===== config.mk =====
export PLATFORM = ihp-sg13g2
export DESIGN_NAME = xil_par_lfsr
export DESIGN_NICKNAME = d
export VERILOG_FILES = /design/src/rtl/xil_lfsr_pkg.sv /design/src/rtl/xil_lfsr_step.sv /design/src/rtl/xil_par_lfsr.sv
export SDC_FILE = /design/constraint.sdc
export NUM_CORES = 1
export LEC_CHECK = 0
export ABC_AREA = 1
export BUFFER_PORTS_ARGS = -buffer_cell sg13g2_buf_4
export CORE_UTILIZATION = 55
export CTS_BUF_LIST = sg13g2_buf_8
export CTS_CLUSTER_SIZE = 7
export DETAILED_ROUTE_END_ITERATION = 10
export MAX_ROUTING_LAYER = Metal4
export PLACE_DENSITY = 0.9
export SYNTH_ARGS = -nofsm -noshare
export SYNTH_HDL_FRONTEND = slang
export SYNTH_SLANG_ARGS = --single-unit

===== constraint.sdc =====
create_clock -name clk_i -period 0.99 [get_ports clk_i]
set_input_delay 0.0495 -clock clk_i [delete_from_list [all_inputs] [get_ports clk_i]]
set_output_delay 0.0495 -clock clk_i [all_outputs]
set_load 0.1 [all_outputs]

===== src/rtl/xil_lfsr_pkg.sv =====
// xil_lfsr_pkg
// Shared definitions for the parallel LFSR word generator.
//   lfsr_state_e : control FSM encoding (IDLE / PRIME / RUN), 2 bits
//   LFSRn_TAPS   : maximal-length feedback masks, bit k set means state[k]
//                  is XORed into the feedback bit
package xil_lfsr_pkg;

   typedef enum logic [1:0] {
      ST_IDLE  = 2'd0,
      ST_PRIME = 2'd1,
      ST_RUN   = 2'd2
   } lfsr_state_e;

   // x^7  + x^6  + 1
   localparam logic [6:0]  LFSR7_TAPS  = 7'h60;
   // x^15 + x^14 + 1
   localparam logic [14:0] LFSR15_TAPS = 15'h6000;
   // x^22 + x^21 + 1
   localparam logic [21:0] LFSR22_TAPS = 22'h30_0000;
   // x^33 + x^20 + 1
   localparam logic [32:0] LFSR33_TAPS = 33'h1_0008_0000;

endpackage


===== src/rtl/xil_lfsr_step.sv =====
// xil_lfsr_step
// Combinational unroll of NBITS Fibonacci LFSR steps.
// One step: fb = ^(state & taps); state = {state[WIDTH-2:0], fb}.
// Ports:
//   i_state : current LFSR state
//   i_taps  : feedback mask
//   o_next  : state after NBITS steps
//   o_word  : generated bits, first feedback bit in o_word[0]
module xil_lfsr_step #(
   parameter int WIDTH = 33,
   parameter int NBITS = 8
) (
   input  logic [WIDTH-1:0] i_state,
   input  logic [WIDTH-1:0] i_taps,
   output logic [WIDTH-1:0] o_next,
   output logic [NBITS-1:0] o_word
);

   logic [WIDTH-1:0] w_state;
   logic [NBITS-1:0] w_word;
   logic             w_fb;

   // Walk the shift register NBITS times within one cycle, collecting
   // each feedback bit in generation order.
   always_comb begin
      w_state = i_state;
      w_word  = '0;
      w_fb    = 1'b0;
      for (int k = 0; k < NBITS; k++) begin
         w_fb      = ^(w_state & i_taps);
         w_word[k] = w_fb;
         w_state   = {w_state[WIDTH-2:0], w_fb};
      end
      o_next = w_state;
      o_word = w_word;
   end

endmodule


===== src/rtl/xil_par_lfsr.sv =====
// xil_par_lfsr
// Parallel LFSR word source with a valid/ready output stream.
// Ports:
//   clk_i, rst_i        : clock, synchronous active-high reset
//   start_i             : leave IDLE and begin generating
//   stop_i              : return to IDLE after the next accepted word
//   seed_load_i, seed_i : load the LFSR state (IDLE only, zero -> SEED)
//   out_ready_i         : consumer accept
//   out_valid_o         : word available
//   out_data_o          : NBITS-bit word
//   state_o             : current LFSR state
//   running_o           : high in PRIME and RUN
//   lockup_o            : sticky, a zero seed was replaced by SEED
module xil_par_lfsr
   import xil_lfsr_pkg::*;
#(
   parameter int               WIDTH     = 33,
   parameter logic [WIDTH-1:0] TAPS      = LFSR33_TAPS,
   parameter int               NBITS     = 8,
   parameter logic [WIDTH-1:0] SEED      = WIDTH'(1),
   parameter string            AUTOSTART = "FALSE"
) (
   input  logic             clk_i,
   input  logic             rst_i,
   input  logic             start_i,
   input  logic             stop_i,
   input  logic             seed_load_i,
   input  logic [WIDTH-1:0] seed_i,
   input  logic             out_ready_i,
   output logic             out_valid_o,
   output logic [NBITS-1:0] out_data_o,
   output logic [WIDTH-1:0] state_o,
   output logic             running_o,
   output logic             lockup_o
);

   localparam lfsr_state_e RESET_FSM = (AUTOSTART == "TRUE") ? ST_PRIME : ST_IDLE;

   lfsr_state_e      r_fsm;
   logic [WIDTH-1:0] r_state;
   logic [NBITS-1:0] r_data;
   logic             r_valid;
   logic             r_lockup;
   logic             r_stopPend;
   logic [WIDTH-1:0] w_next;
   logic [NBITS-1:0] w_word;

   xil_lfsr_step #(
      .WIDTH (WIDTH),
      .NBITS (NBITS)
   ) u_step (
      .i_state (r_state),
      .i_taps  (TAPS),
      .o_next  (w_next),
      .o_word  (w_word)
   );

   // Control FSM and datapath registers. The state only advances when a
   // word is produced (PRIME, or a RUN handshake), so an unaccepted word
   // and the state behind it stay frozen. A zero seed is swapped for SEED
   // so the register can never fall into the all-zero lockup state.
   always_ff @(posedge clk_i) begin
      if (rst_i) begin
         r_fsm      <= RESET_FSM;
         r_state    <= SEED;
         r_data     <= '0;
         r_valid    <= 1'b0;
         r_lockup   <= 1'b0;
         r_stopPend <= 1'b0;
      end else begin
         case (r_fsm)
            ST_IDLE: begin
               if (seed_load_i) begin
                  if (seed_i == '0) begin
                     r_state  <= SEED;
                     r_lockup <= 1'b1;
                  end else begin
                     r_state <= seed_i;
                  end
               end
               if (start_i) begin
                  r_fsm <= ST_PRIME;
               end
            end
            ST_PRIME: begin
               r_state <= w_next;
               r_data  <= w_word;
               r_valid <= 1'b1;
               r_fsm   <= ST_RUN;
               if (stop_i) begin
                  r_stopPend <= 1'b1;
               end
            end
            ST_RUN: begin
               if (r_valid && out_ready_i) begin
                  r_state <= w_next;
                  r_data  <= w_word;
                  if (r_stopPend || stop_i) begin
                     r_fsm      <= ST_IDLE;
                     r_valid    <= 1'b0;
                     r_stopPend <= 1'b0;
                  end
               end else if (stop_i) begin
                  r_stopPend <= 1'b1;
               end
            end
            default: begin
               r_fsm   <= ST_IDLE;
               r_valid <= 1'b0;
            end
         endcase
      end
   end

   assign out_valid_o = r_valid;
   assign out_data_o  = r_data;
   assign state_o     = r_state;
   assign running_o   = (r_fsm != ST_IDLE);
   assign lockup_o    = r_lockup;

endmodule


## Yosys cells after proc, flatten, opt, wreduce, memory -nomap -nowiden

Index checks and enable logic that the tools add are counted.

| storage, ports and cells | value |
|---|---|
| register bits | 46 |
| output and inout bits | 44 |
| word-level logic and storage cells | 51 |

| operators by class | value |
|---|---|
| eq/ne operators | 7 |
| mux-type cells | 16 |
| bitwise logic cells | 1 |
| reductions and logical operators | 21 |

Operators with widths:

| operator | count |
|---|---|
| 33-bit parity | 8 |
| 33-bit two-way mux | 3 |
| 33-bit case mux with 3 select lines | 1 |
| 33-bit logical NOT | 1 |
| 8-bit case mux with 2 select lines | 1 |
| 3-bit AND reduction | 4 |
| 8-bit two-way mux | 1 |
| 2-bit inequality test (second input constant) | 4 |
| 2-bit two-way mux | 3 |
| 2-bit case mux with 3 select lines | 1 |
| 1-bit two-way mux | 4 |
| 2-bit AND reduction | 2 |
| 2-bit nonzero test | 2 |
| 3-bit inequality test (second input constant) | 1 |
| 1-bit case mux with 3 select lines | 1 |
| 3-bit nonzero test | 1 |
| 2-bit by 1-bit equality test with 1-bit output (second input constant) | 1 |
| 2-bit equality test (second input constant) | 1 |
| 2-bit logical NOT | 1 |
| 1-bit case mux with 2 select lines | 1 |
| 1-bit logical AND | 1 |
| 1-bit logical OR | 1 |
| 1-bit inverter | 1 |

## Depth between registers and ports, before layout

Gate-level depths: netlist of run 1.

| depth | value |
|---|---|
| depth after elaboration | 4 |
| gate-level depth with buffers | 10 |
| mapped depth without buffers | 9 |

## By module

A second synthesis of run 1 with hierarchy kept.

| second synthesis, totals | value |
|---|---|
| cell total of the unflattened synthesis | 1100 |
| area total of the unflattened synthesis | 12655.4 sq um |

By module, submodules not included:

| module | instances | cells an instance | area each (sq um) |
|---|---|---|---|
| xil_lfsr_step | 1 | 752 | 8061.4 |
| xil_par_lfsr | 1 | 348 | 4594.1 |

## Least setup slack after synthesis of run 1

No wires, ideal clock.

| timing | value |
|---|---|
| path type | flip-flop to flip-flop |
| start | register r_valid, in the netlist out_valid_o |
| end | register r_state[20], in the netlist state_o[20] |
| setup time | 0.123 ns |
| arrival time | 1.082 ns |
| required time | 0.867 ns |
| slack | -0.215 ns |
| cell stages (with the launch flop) | 10 |
| period minus slack after synthesis | 1.205 ns |
| path through | dfrbpq_1 > nand2_1 > inv_1 > nand2_2 > nand2_2 > a21oi_2 > buf_8 > buf_8 > o21ai_1 > a21oi_1 |

| between the ends | value |
|---|---|
| longest elaborated chain between the ends | 3 |

RTL lines:

| what | line | text |
|---|---|---|
| start, declared | xil_par_lfsr.sv:42 | `logic r_valid;` |
| start signal, assigned | xil_par_lfsr.sv:67 | `r_valid <= 1'b0;` |
| start signal, assigned | xil_par_lfsr.sv:88 | `r_valid <= 1'b1;` |
| start signal, assigned | xil_par_lfsr.sv:100 | `r_valid <= 1'b0;` |
| 1-bit logical AND | xil_par_lfsr.sv:95 | `if (r_valid && out_ready_i) begin` |
| 2-bit inequality test (no line) | - |  |
| 3-bit AND reduction (no line) | - |  |
| end signal, assigned | xil_par_lfsr.sv:78 | `r_state <= seed_i;` |
| end signal, assigned | xil_par_lfsr.sv:86 | `r_state <= w_next;` |
| end signal, assigned | xil_par_lfsr.sv:96 | `r_state <= w_next;` |
| end, declared | xil_par_lfsr.sv:40 | `logic [WIDTH-1:0] r_state;` |

Every way passes these cells.
A chain may end at the register's enable or synchronous reset.

## Final worst setup path of run 1

| timing | value |
|---|---|
| start | register r_fsm[1] |
| end | register r_state[9], in the netlist state_o[9] |

| between the ends | value |
|---|---|
| longest elaborated chain between the ends | 3 |
| elaborated cells on any way between the ends | 8 |
| classes of those cells | eq/ne (4); mux (1); reduce/logical (3) |

RTL lines:

| what | line | text |
|---|---|---|
| start, declared | xil_par_lfsr.sv:39 | `lfsr_state_e r_fsm;` |
| start signal, assigned | xil_par_lfsr.sv:64 | `r_fsm <= RESET_FSM;` |
| start signal, assigned | xil_par_lfsr.sv:82 | `r_fsm <= ST_PRIME;` |
| start signal, assigned | xil_par_lfsr.sv:89 | `r_fsm <= ST_RUN;` |
| 2-bit equality test, or another cell as far along | xil_par_lfsr.sv:71 | `case (r_fsm)` |
| 2-bit inequality test (no line) / 3-bit nonzero test (equally long branches) | - |  |
| 3-bit AND reduction (no line) | - |  |

Several ways; a longest one is shown, not always the timed one.

==> tab_implementation.tex, run 1 <==
\begin{tabular}{lr}
\hline
Metric & Value \\
\hline
\multicolumn{2}{l}{\textbf{Outcome}} \\
Outcome & complete, but fails checks \\
Failing checks & setup timing \\
\multicolumn{2}{l}{\textbf{Min path}} \\
Path class of the lowest-slack min-delay path & in -> reg \\
Hold depth & 2 \\
Hold\_sp & rst\_i \\
Hold EP & out\_valid\_o \\
\multicolumn{2}{l}{\textbf{Drt}} \\
Total iterations of the first detailed-routing run & 7 \\
Total routed wirelength & 19400 µm \\
Initial DRC count & 597 \\
Routed length per instance & 34.7 µm \\
Mean number of vias per cell & 6.48 \\
Vias after detailed routing & 3629 \\
Total DRC errors in the routed layout & 0 \\
Antenna Violating Nets Remaining & 0 \\
\multicolumn{2}{l}{\textbf{STA}} \\
Max\_slew headroom & 92.5\% \\
Final worst slack & -0.187 ns \\
Final worst hold slack & 0.0450 ns \\
Final setup skew & 0.00631 ns \\
Maximum clock frequency & 850 MHz \\
Final hold vios & 0 \\
Max Slew Vio Count & 0 \\
Final total negative setup slack & -4.45 ns \\
Unrepaired setup endpoints after global routing & true \\
Ratio of final minimum period to clock period & 119\% \\
Pins over their fanout limit & 0 \\
Tmin final & 1.18 ns \\
Final setup violation count & 42 \\
Worst-margin pin slew & 0.187 ns \\
\multicolumn{2}{l}{\textbf{Final layout}} \\
Layout overhead on the synthesized area & 59.4\% \\
Non-filler cells, final & 560 \\
Layout cell share with drive strength beyond 1 & 30.2\% \\
Fill count & 188 \\
Final Cell Area & 7910 µm² \\
Net total in the final layout & 594 \\
Fraction of the core area covered by cells at the end of the flow & 92.2\% \\
Most frequent cells in the layout & 83 x inv\_1, 82 x buf\_4, 73 x o21ai\_1 \\
Final antenna diode count & 0 \\
Leading cell type in the layout, fill and taps excluded & inv\_1 \\
\multicolumn{2}{l}{\textbf{Placed design}} \\
Number of cells after detailed placement & 513 \\
Port Buffers & 82 \\
Placer congestion estimate & 0.679 \\
Worst slack, placed & -0.134 ns \\
Placed inst area & 6650 µm² \\
Half-perimeter wire length of the detailed placement result & 10200 µm \\
\multicolumn{2}{l}{\textbf{Pwr}} \\
Power per unit of standard cell area & 800 nW/µm² \\
Total design power & 6.33 mW \\
Net switching power & 2.04 mW \\
Worst ir drop on vdd & 0.00846 V \\
Proportion of total power due to net switching & 32.2\% \\
Cell-internal power & 4.29 mW \\
Part of the power in registers & 45.8\% \\
Share of total power in the clock network & 19.9\% \\
Combinational cell fraction of total power & 34.2\% \\
Leakage & 146 nW \\
\multicolumn{2}{l}{\textbf{Worst setup path}} \\
Category of the most critical setup path & reg -> reg \\
Capturing element type of the critical path & flip-flop \\
Data required time at the worst endpoint & 1.03 ns \\
End of the worst register-to-register path & state\_o[9] \\
Flop2flop setup slack & -0.19 ns \\
Category of the worst setup path launch point & flip-flop \\
WP data arrival & 1.22 ns \\
Origin of the worst setup path & r\_fsm[1] \\
Biggest fanout along the worst timing path & 7 \\
Register-to-Register Path Depth & 10 \\
Crit Reg-Reg Startpoint & r\_fsm[1] \\
\multicolumn{2}{l}{\textbf{Logic synthesis}} \\
Total of warnings raised by yosys & 1 \\
Post-Synthesis Cells & 380 \\
Portion of the post-synthesis area used by sequential elements & 45.4\% \\
Average size of a mapped cell & 13.1 µm² \\
Post-synthesis instance area & 4960 µm² \\
Number of distinct library cells after synthesis & 20 \\
\#FFs+latches synth & 46 \\
\multicolumn{2}{l}{\textbf{Global route}} \\
Maximum number of pins on one net before global-route repair & 9 \\
Total routing usage reported by global routing & 16.8\% \\
Vias in the first global route & 3126 \\
Initial antenna violation count & 0 \\
Global-route wire length before repair & 22800 µm \\
Total gr overflow & 0 \\
\multicolumn{2}{l}{\textbf{Die}} \\
Starting density of the core & 57.8\% \\
Core Area & 8580 µm² \\
Die Outline Area & 16900 µm² \\
Tapcell count & 0 \\
I/O pins & 83 \\
Die extent in y & 130 µm \\
Placement row count & 24 \\
Die W & 130 µm \\
\multicolumn{2}{l}{\textbf{Clock tree}} \\
CTS H-tree depth & 3 \\
Post-CTS clock slew at the launch and capture registers of the worst setup and hold paths & 0.03 ns \\
Num CTS Buffers & 9 \\
Hold Buf Count CTS & 0 \\
Max clock buf depth & 2 \\
Clock tree from TritonCTS & done \\
Number of sinks driven by the clock tree & 46 \\
Clock latency reported for the late side of the worst-skew pair & 0.18 ns \\
Root buffer selected by CTS & buf\_8 \\
\multicolumn{2}{l}{\textbf{Flow run}} \\
Maximum Capacitance Violations & 0 \\
\hline
\end{tabular}
power by group through the flow:
stage / clock (mW) / sequential [mW] / combinational (mW)
detailed placement: 0 / 2.89 / 1.62
floorplan: 0 / 3.07 / 0.918
global route: 1.32 / 2.91 / 2.23
global placement: 0 / 2.89 / 1.58
finish: 1.26 / 2.90 / 2.16
CTS: 1.20 / 2.88 / 1.79
synthesized netlist by cell type:
master	count	share of area (%)
o21ai_1	73	13
nor2b_1	2	0.37
nor3_2	1	0.33
buf_2	9	1.6
buf_1	30	4.4
nand3_1	2	0.37
buf_8	5	2.4
nor3_1	2	0.37
nand2_2	5	1.1
dfrbpq_1	46	45
inv_2	2	0.29
a21oi_1	45	8.2
inv_1	79	8.7
nor2_1	19	2.8
nand4_1	1	0.22
xor2_1	8	2.3
a21oi_2	1	0.29
nand2_1	48	7.0
tiehi	1	0.15
buf_4	1	0.29
kinds of logic after synthesis:
group           Yosys count  synth area share (%)
buf+inv                 126                  17.7
simple gates             80                  12.5
xor+xnor                  8                  2.34
other cells               1                 0.146
flops                    46                  45.4
compound gates          119                  21.9
area by class of cell:
cell class	count	area [µm²]	share of cell area, %
clock buffers	9	212	2.68
clock inverters	7	38.1	0.482
inverters	81	464	5.87
multi-input cells	207	1880	23.8
flip-flops and latches	46	2270	28.7
tie cells	46	334	4.22
repair buffers	164	2700	34.2
state kept, by name, summed over array words and instances, names as in the netlist:
signal / count
r_fsm: 2
out_valid_o: 1
out_data_o: 8
r_stopPend: 1
state_o: 33
lockup_o: 1
worst max path at each step:
stage,endpoint,slack (ns),cells after the start
floorplan,state_o[21],-0.02,9
global placement,state_o[12],-0.02,10
detailed placement,state_o[30],-0.13,10
CTS,state_o[17],-0.06,10
global route,state_o[9],-0.24,10
finish,state_o[9],-0.19,10
metal layers:
metal	vias up	share of wire [%]	track usage (%)	wire, µm
Metal1	1509	-	-	-
Metal2	1671	44	32.5	8460
Metal3	449	39	16.4	7650
Metal4	0	17	1.68	3300
Metal5	-	0	-	0
critical path, cell delays in order (launching register included):
cell and delay, ns:
dfrbpq_2 0.20, inv_4 0.03, nand2_2 0.08, nand2_2 0.07, buf_8 0.10, buf_2 0.10, buf_8 0.09, nand2_1 0.06
o21ai_1 0.08, o21ai_1 0.11, a21oi_1 0.11
timing repair:
item / in CTS / in global routing
setup buffers: 17 / 19
pin swaps: 12 / 23
resized for setup: 40 / 43
setup endpoints to repair: 36 / 42
Note: power is estimated with default switching activity, not from simulation.
==> run 2, diff against run 1 <==
- CORE_UTILIZATION: 55 -> 63
- SYNTH_HIERARCHICAL: unset -> 1
==> run 2 against run 1 <==
Against the previous run: the flow still finishes with violations (setup timing); final cell count is 140% higher; routed wire length rose by 110%; die area is 85% higher; maximum frequency down 50%; worst hold slack worse by 0.017 ns; clock skew barely moved; clock-buffer cell count unchanged; clock power grew 7%.
==> tab_implementation.tex, run 2 <==
\begin{tabular}{lr}
\hline
Metric & Value \\
\hline
\multicolumn{2}{l}{\textbf{Logic synthesis}} \\
Total of warnings raised by yosys & 4 (+3) \\
Number of distinct library cells after synthesis & 26 (+30\%) \\
Compound-cell area share of the yosys netlist & 8.79\% (-13 points) \\
Most common flop cell mapped by yosys & dfrbpq\_1 \\
Yosys top cell area share & 21.4\% (-24 points) \\
Average size of a mapped cell & 11.5 µm² (-12\%) \\
Most common cell in the netlist & nand2\_1 \\
Post-synthesis instance area & 12700 µm² (+160\%) \\
\#FFs+latches synth & 46 (unchanged) \\
Cell types occupying the most area after synthesis & xnor2\_1 21\%, nand2\_1 21\%, dfrbpq\_1 18\% \\
Library cell with the largest summed area after synthesis & xnor2\_1 \\
Post-Synthesis Cells & 1100 (+190\%) \\
Multiplexer fraction of the synthesized cell area & 0\% (unchanged) \\
Most numerous cell types in the synthesized netlist & 359 x nand2\_1, 187 x xnor2\_1, 101 x inv\_1 \\
Simple-gate area share of the yosys netlist & 29.3\% (+17 points) \\
Main combinational cell family by area after synthesis & simple AND/OR/NAND/NOR gates \\
Synthesized-area fraction occupied by xor and xnor cells & 27.0\% (+25 points) \\
Portion of the post-synthesis area used by sequential elements & 17.8\% (-28 points) \\
\multicolumn{2}{l}{\textbf{STA}} \\
Final setup violation count & 41 (-2.4\%) \\
Ratio of final minimum period to clock period & 239\% (+120 points) \\
Max\_slew headroom & 90.8\% (-1.8 points) \\
Unrepaired setup endpoints after global routing & true \\
Tmin final & 2.37 ns (+1.19 ns) \\
Max Slew Vio Count & 0 (unchanged) \\
Worst-margin pin slew & 0.231 ns (+0.0440 ns) \\
Final total negative setup slack & -17.38 ns (-12.93 ns) \\
Maximum clock frequency & 422 MHz (-50\%) \\
Final hold vios & 0 (unchanged) \\
Final worst slack & -1.38 ns (-1.19 ns) \\
Final worst hold slack & 0.0285 ns (-0.0166 ns) \\
Final setup skew & 0.00609 ns (-0.000215 ns) \\
Pins over their fanout limit & 0 (unchanged) \\
\multicolumn{2}{l}{\textbf{Final layout}} \\
Most frequent cells in the layout & 307 x nand2\_1, 187 x xnor2\_1, 140 x buf\_1 \\
Layout cell share with drive strength beyond 1 & 20.7\% (-9.5 points) \\
Largest register FFs & 33 (unchanged) \\
Final antenna diode count & 0 (unchanged) \\
Fill count & 672 (+260\%) \\
Layout overhead on the synthesized area & 21.2\% \\
Area of the multi-input gates & 8560 µm² (+350\%) \\
Final Cell Area & 15300 µm² (+94\%) \\
Net total in the final layout & 1378 (+130\%) \\
Register Area & 2280 µm² (+0.24\%) \\
Fraction of the core area covered by cells at the end of the flow & 77.7\% (-14 points) \\
Leading cell type in the layout, fill and taps excluded & nand2\_1 \\
\multicolumn{2}{l}{\textbf{Pwr}} \\
Power per unit of standard cell area & 1720 nW/µm² (+120\%) \\
Worst ir drop on vdd & 0.0623 V (+640\%) \\
Leakage & 436 nW (+200\%) \\
\multicolumn{2}{l}{\textbf{Clock tree}} \\
Post-CTS clock slew at the launch and capture registers of the worst setup and hold paths & 0.04 ns (about the same) \\
CTS H-tree depth & 3 (unchanged) \\
Clock tree from TritonCTS & done \\
Num CTS Buffers & 9 (unchanged) \\
Number of sinks driven by the clock tree & 46 (unchanged) \\
Max clock buf depth & 2 (unchanged) \\
Clock latency reported for the late side of the worst-skew pair & 0.18 ns (about the same) \\
Root buffer selected by CTS & buf\_8 \\
\multicolumn{2}{l}{\textbf{Drt}} \\
Routed length per instance & 31.0 µm (-10\%) \\
Antenna Violating Nets Remaining & 0 (unchanged) \\
Total iterations of the first detailed-routing run & 5 (-2) \\
Total routed wirelength & 41700 µm (+110\%) \\
Initial DRC count & 1170 (+96\%) \\
Mean number of vias per cell & 6.60 (+1.9\%) \\
Vias after detailed routing & 8876 (+140\%) \\
Total DRC errors in the routed layout & 0 (unchanged) \\
\multicolumn{2}{l}{\textbf{Worst setup path}} \\
WP data arrival & 2.42 ns (+1.20 ns) \\
Origin of the worst setup path & state\_o[13] \\
Category of the worst setup path launch point & flip-flop \\
End of the worst register-to-register path & state\_o[1] \\
Category of the most critical setup path & reg -> reg \\
Register-to-Register Path Depth & 23 (+13) \\
Flop2flop setup slack & -1.38 ns (-1.19 ns) \\
Crit Reg-Reg Startpoint & state\_o[13] \\
Biggest fanout along the worst timing path & 2 (-5) \\
Data required time at the worst endpoint & 1.04 ns (about the same) \\
Capturing element type of the critical path & flip-flop \\
\multicolumn{2}{l}{\textbf{Global route}} \\
Total routing usage reported by global routing & 20.0\% (+3.2 points) \\
GR peak layer & Metal2 \\
Initial antenna violation count & 0 (unchanged) \\
Metal2 track demand over resource & 37.8\% (+5.3 points) \\
Total gr overflow & 0 (unchanged) \\
Global-route wire length before repair & 51900 µm (+130\%) \\
Grt Metal4 use & 3.33\% (+1.6 points) \\
Metal3 GRT Util & 19.1\% (+2.7 points) \\
Vias in the first global route & 7557 (+140\%) \\
Maximum number of pins on one net before global-route repair & 18 (+9) \\
\multicolumn{2}{l}{\textbf{Die}} \\
Die extent in y & 177 µm (+36\%) \\
Placement row count & 37 (+54\%) \\
I/O pins & 83 (unchanged) \\
Starting density of the core & 64.1\% (+6.3 points) \\
Die W & 177 µm (+36\%) \\
Core Area & 19700 µm² (+130\%) \\
Tapcell count & 0 (unchanged) \\
Die Outline Area & 31200 µm² (+85\%) \\
\multicolumn{2}{l}{\textbf{Outcome}} \\
Outcome & complete, but fails checks \\
Failing checks & setup timing \\
\multicolumn{2}{l}{\textbf{Placed design}} \\
Worst slack, placed & -1.07 ns (-0.941 ns) \\
Port Buffers & 82 (unchanged) \\
Placed inst area & 14300 µm² (+110\%) \\
Half-perimeter wire length of the detailed placement result & 22600 µm (+120\%) \\
Placer congestion estimate & 0.703 (+3.6\%) \\
\multicolumn{2}{l}{\textbf{Min path}} \\
Hold\_sp & start\_i \\
Path class of the lowest-slack min-delay path & in -> reg \\
Hold EP & r\_fsm[0] \\
Hold depth & 3 (+1) \\
\multicolumn{2}{l}{\textbf{Flow run}} \\
Maximum Capacitance Violations & 0 (unchanged) \\
\hline
\end{tabular}
run 2: metrics by stage:
stage | power, mW | cells
floorplan | 15.9 | 1178
global placement | 18.5 | 1279
detailed placement | 18.9 | 1280
CTS | 21.8 | 1317
global route | 27.4 | 1344
finish | 26.4 | 1344
run 2: worst max path at each step:
stage | to | slack, ns | cells after the start
final | state_o[1] | -1.38 | 23
after global routing | state_o[1] | -1.49 | 23
after CTS | state_o[1] | -1.10 | 23
after detailed placement | state_o[0] | -1.07 | 29
after global placement | state_o[0] | -0.96 | 29
after floorplan | state_o[0] | -1.26 | 31
run 2: metal layers:
metal	vias to the layer above	wire length (µm)
Metal1	3711	-
Metal2	3964	16800
Metal3	1201	15500
Metal4	0	9440
Metal5	-	0
run 2: cell families after synthesis:
logic type      Yosys count
compound gates          122
xor+xnor                235
buf+inv                 219
flops                    46
other cells               2
simple gates            476
run 2: worst max-delay path, cell delays in order, from the launching register on:
cell,delay [ns]
dfrbpq_2,0.20
nand2_2,0.05
xnor2_1,0.11
xnor2_1,0.14
xnor2_1,0.15
xnor2_1,0.14
xnor2_1,0.13
xnor2_1,0.12
inv_1,0.08
nand2_2,0.04
nand2_2,0.05
xnor2_1,0.13
nand3_1,0.13
nand3_1,0.06
nand2_1,0.07
nand2_2,0.05
nand2_2,0.08
inv_2,0.06
nand2_2,0.06
nand2_2,0.06
nand2_2,0.06
o21ai_1,0.07
o21ai_1,0.12
a21oi_2,0.09
run 2: cell type report:
type / instances / share of cell area, %
Tie cell: 80 / 3.78
Sequential cell: 46 / 14.8
Clock inverter: 7 / 0.248
Multi-Input combinational cell: 833 / 55.8
Inverter: 102 / 3.90
Clock buffer: 9 / 1.38
Timing Repair Buffer: 267 / 20.1
run 2: power by group:
part / total (mW) / internal [mW] / switching, mW
clock network: 1.35 / 0.694 / 0.651
logic: 21.9 / 8.09 / 13.8
registers: 3.12 / 2.89 / 0.232
total: 26.4 / 11.7 / 14.7
run 2: timing repair:
action                                  CTS  global route
pin swaps                                63            72
hold buffers                              0             0
resized for setup                        49            49
endpoints found under the setup margin   41            41
setup buffers                            21            32
==> run 3, diff against run 2 <==
- SKIP_CTS_REPAIR_TIMING: unset -> 1
==> run 3 against run 2 <==
Against the previous run: the run still ends with setup timing unresolved; flip-flop and latch count stayed put; utilization down 0.74 points; cell area shrank 0.95%; critical path depth is the same; clock skew is 0.0018 ns lower; die area unchanged; register-to-register slack better by 0.09 ns; global-route usage shrank 2.7 points; first-iteration DRC count decreased by 19%.
==> tab_implementation.tex, run 3 (same netlist as run 2, synthesis figures left out) <==
\begin{tabular}{lr}
\hline
Metric & Value \\
\hline
\multicolumn{2}{l}{\textbf{Outcome}} \\
Outcome & complete, but fails checks \\
Failing checks & setup timing \\
\multicolumn{2}{l}{\textbf{Final layout}} \\
Register Area & 2280 µm² (about the same) \\
Net total in the final layout & 1355 (-1.7\%) \\
Area of the multi-input gates & 8530 µm² (-0.36\%) \\
Largest register FFs & 33 (unchanged) \\
Final antenna diode count & 0 (unchanged) \\
Layout cell share with drive strength beyond 1 & 20.7\% (about the same) \\
Most frequent cells in the layout & 312 x nand2\_1, 187 x xnor2\_1, 118 x buf\_1 \\
Fraction of the core area covered by cells at the end of the flow & 77.0\% (-0.74 points) \\
Fill count & 689 (+2.5\%) \\
Final Cell Area & 15200 µm² (-0.95\%) \\
Leading cell type in the layout, fill and taps excluded & nand2\_1 \\
Layout overhead on the synthesized area & 20.1\% \\
\multicolumn{2}{l}{\textbf{Die}} \\
Die W & 177 µm (unchanged) \\
Die Outline Area & 31200 µm² (unchanged) \\
I/O pins & 83 (unchanged) \\
Starting density of the core & 64.1\% (unchanged) \\
Die extent in y & 177 µm (unchanged) \\
Placement row count & 37 (unchanged) \\
Tapcell count & 0 (unchanged) \\
Core Area & 19700 µm² (unchanged) \\
\multicolumn{2}{l}{\textbf{STA}} \\
Max\_slew headroom & 90.8\% (about the same) \\
Pins over their fanout limit & 0 (unchanged) \\
Final setup skew & 0.00431 ns (-0.00179 ns) \\
Ratio of final minimum period to clock period & 230\% (-9.4 points) \\
Final worst slack & -1.29 ns (+0.0927 ns) \\
Maximum clock frequency & 439 MHz (+4.1\%) \\
Max Slew Vio Count & 0 (unchanged) \\
Tmin final & 2.28 ns (-0.0927 ns) \\
Final setup violation count & 41 (unchanged) \\
Worst-margin pin slew & 0.229 ns (-0.00160 ns) \\
Final hold vios & 0 (unchanged) \\
Unrepaired setup endpoints after global routing & true \\
\multicolumn{2}{l}{\textbf{Pwr}} \\
Worst ir drop on vdd & 0.0759 V (+22\%) \\
Power per unit of standard cell area & 1650 nW/µm² (-4.0\%) \\
Leakage & 441 nW (+1.2\%) \\
Total design power & 25.1 mW (-4.9\%) \\
\multicolumn{2}{l}{\textbf{Worst setup path}} \\
Biggest fanout along the worst timing path & 2 (unchanged) \\
Capturing element type of the critical path & flip-flop \\
Category of the most critical setup path & reg -> reg \\
Data required time at the worst endpoint & 1.03 ns (about the same) \\
Category of the worst setup path launch point & flip-flop \\
WP data arrival & 2.32 ns (-0.10 ns) \\
\multicolumn{2}{l}{\textbf{Drt}} \\
Total DRC errors in the routed layout & 0 (unchanged) \\
Total iterations of the first detailed-routing run & 6 (+1) \\
Antenna Violating Nets Remaining & 0 (unchanged) \\
Vias after detailed routing & 8231 (-7.3\%) \\
Routed length per instance & 27.8 µm (-11\%) \\
Initial DRC count & 949 (-19\%) \\
Total routed wirelength & 36700 µm (-12\%) \\
Mean number of vias per cell & 6.23 (-5.7\%) \\
\multicolumn{2}{l}{\textbf{Placed design}} \\
Placed inst area & 14300 µm² (unchanged) \\
Port Buffers & 82 (unchanged) \\
Half-perimeter wire length of the detailed placement result & 22600 µm (unchanged) \\
Placer congestion estimate & 0.703 (unchanged) \\
\multicolumn{2}{l}{\textbf{Clock tree}} \\
Root buffer selected by CTS & buf\_8 \\
Num CTS Buffers & 9 (unchanged) \\
Post-CTS clock slew at the launch and capture registers of the worst setup and hold paths & 0.03 ns (about the same) \\
Clock latency reported for the late side of the worst-skew pair & 0.18 ns (about the same) \\
CTS H-tree depth & 3 (unchanged) \\
Clock tree from TritonCTS & done \\
Number of sinks driven by the clock tree & 46 (unchanged) \\
Max clock buf depth & 2 (unchanged) \\
\multicolumn{2}{l}{\textbf{Global route}} \\
Vias in the first global route & 6944 (-8.1\%) \\
Global-route wire length before repair & 45300 µm (-13\%) \\
Initial antenna violation count & 0 (unchanged) \\
Total gr overflow & 0 (unchanged) \\
Total routing usage reported by global routing & 17.2\% (-2.7 points) \\
Maximum number of pins on one net before global-route repair & 18 (unchanged) \\
\multicolumn{2}{l}{\textbf{Min path}} \\
Path class of the lowest-slack min-delay path & in -> reg \\
\multicolumn{2}{l}{\textbf{Flow run}} \\
Maximum Capacitance Violations & 0 (unchanged) \\
\hline
\end{tabular}
==> run 3: cell count changes in the layout (fill, tap and decap cells not counted), sizes merged <==
cell	before	now
buf	276	253
==> run 3: stage by stage <==
| step | hold slack, ns | setup TNS, ns | setup WS (ns) | instances |
|---|---|---|---|---|
| after CTS | 0.0131 | -12.20 | -1.19 | 1296 |
| after global placement | 0.204 | -9.46 | -0.960 | 1279 |
| final | 0.0228 | -15.39 | -1.29 | 1321 |
| after floorplan | 0.102 | -13.85 | -1.26 | 1178 |
| after detailed placement | 0.204 | -10.69 | -1.07 | 1280 |
| after global routing | 0.0102 | -17.70 | -1.38 | 1321 |
==> run 3: per-layer routing <==
layer | up-vias | global-route usage (%) | wire length [µm]
Metal1 | 3669 | - | -
Metal4 | 0 | 2.01 | 6160
Metal5 | - | - | 0
Metal2 | 3703 | 32.0 | 16500
Metal3 | 859 | 17.5 | 14100
==> run 3: cell type report <==
type	count	share of cell area (%)
multi-input combinational	833	56.1
timing repair buffer	244	19.6
clock inverter	7	0.251
sequential	46	15.0
inverter	102	3.89
clock buffer	9	1.40
tie	80	3.82
==> run 3: where the power goes <==
group          switching [mW]  internal (mW)
clock network           0.608          0.693
registers               0.226           2.90
logic                    12.6           8.05
total                    13.5           11.6
==> run 3: critical path, stage by stage, from the launching register on <==
cell,delay (ns)
dfrbpq_2,0.19
nand2_2,0.05
xnor2_1,0.11
xnor2_1,0.11
xnor2_1,0.12
xnor2_1,0.12
xnor2_1,0.12
xnor2_1,0.13
inv_1,0.07
nand2_2,0.04
nand2_2,0.05
xnor2_1,0.10
nand3_1,0.12
nand3_1,0.08
nand2_1,0.09
nand2_2,0.05
nand2_2,0.07
inv_2,0.05
nand2_2,0.05
nand2_2,0.05
nand2_2,0.05
o21ai_1,0.07
o21ai_1,0.12
a21oi_2,0.10
==> run 3: worst paths after layout <==
path                    start          to  slack [ns]  cells after the start
setup / recovery  state_o[13]  state_o[1]       -1.29                     23
hold / removal        start_i    r_fsm[0]        0.02                      3
setup reg to reg  state_o[13]  state_o[1]       -1.29                     23
hold reg to reg      lockup_o    lockup_o        0.32                      2
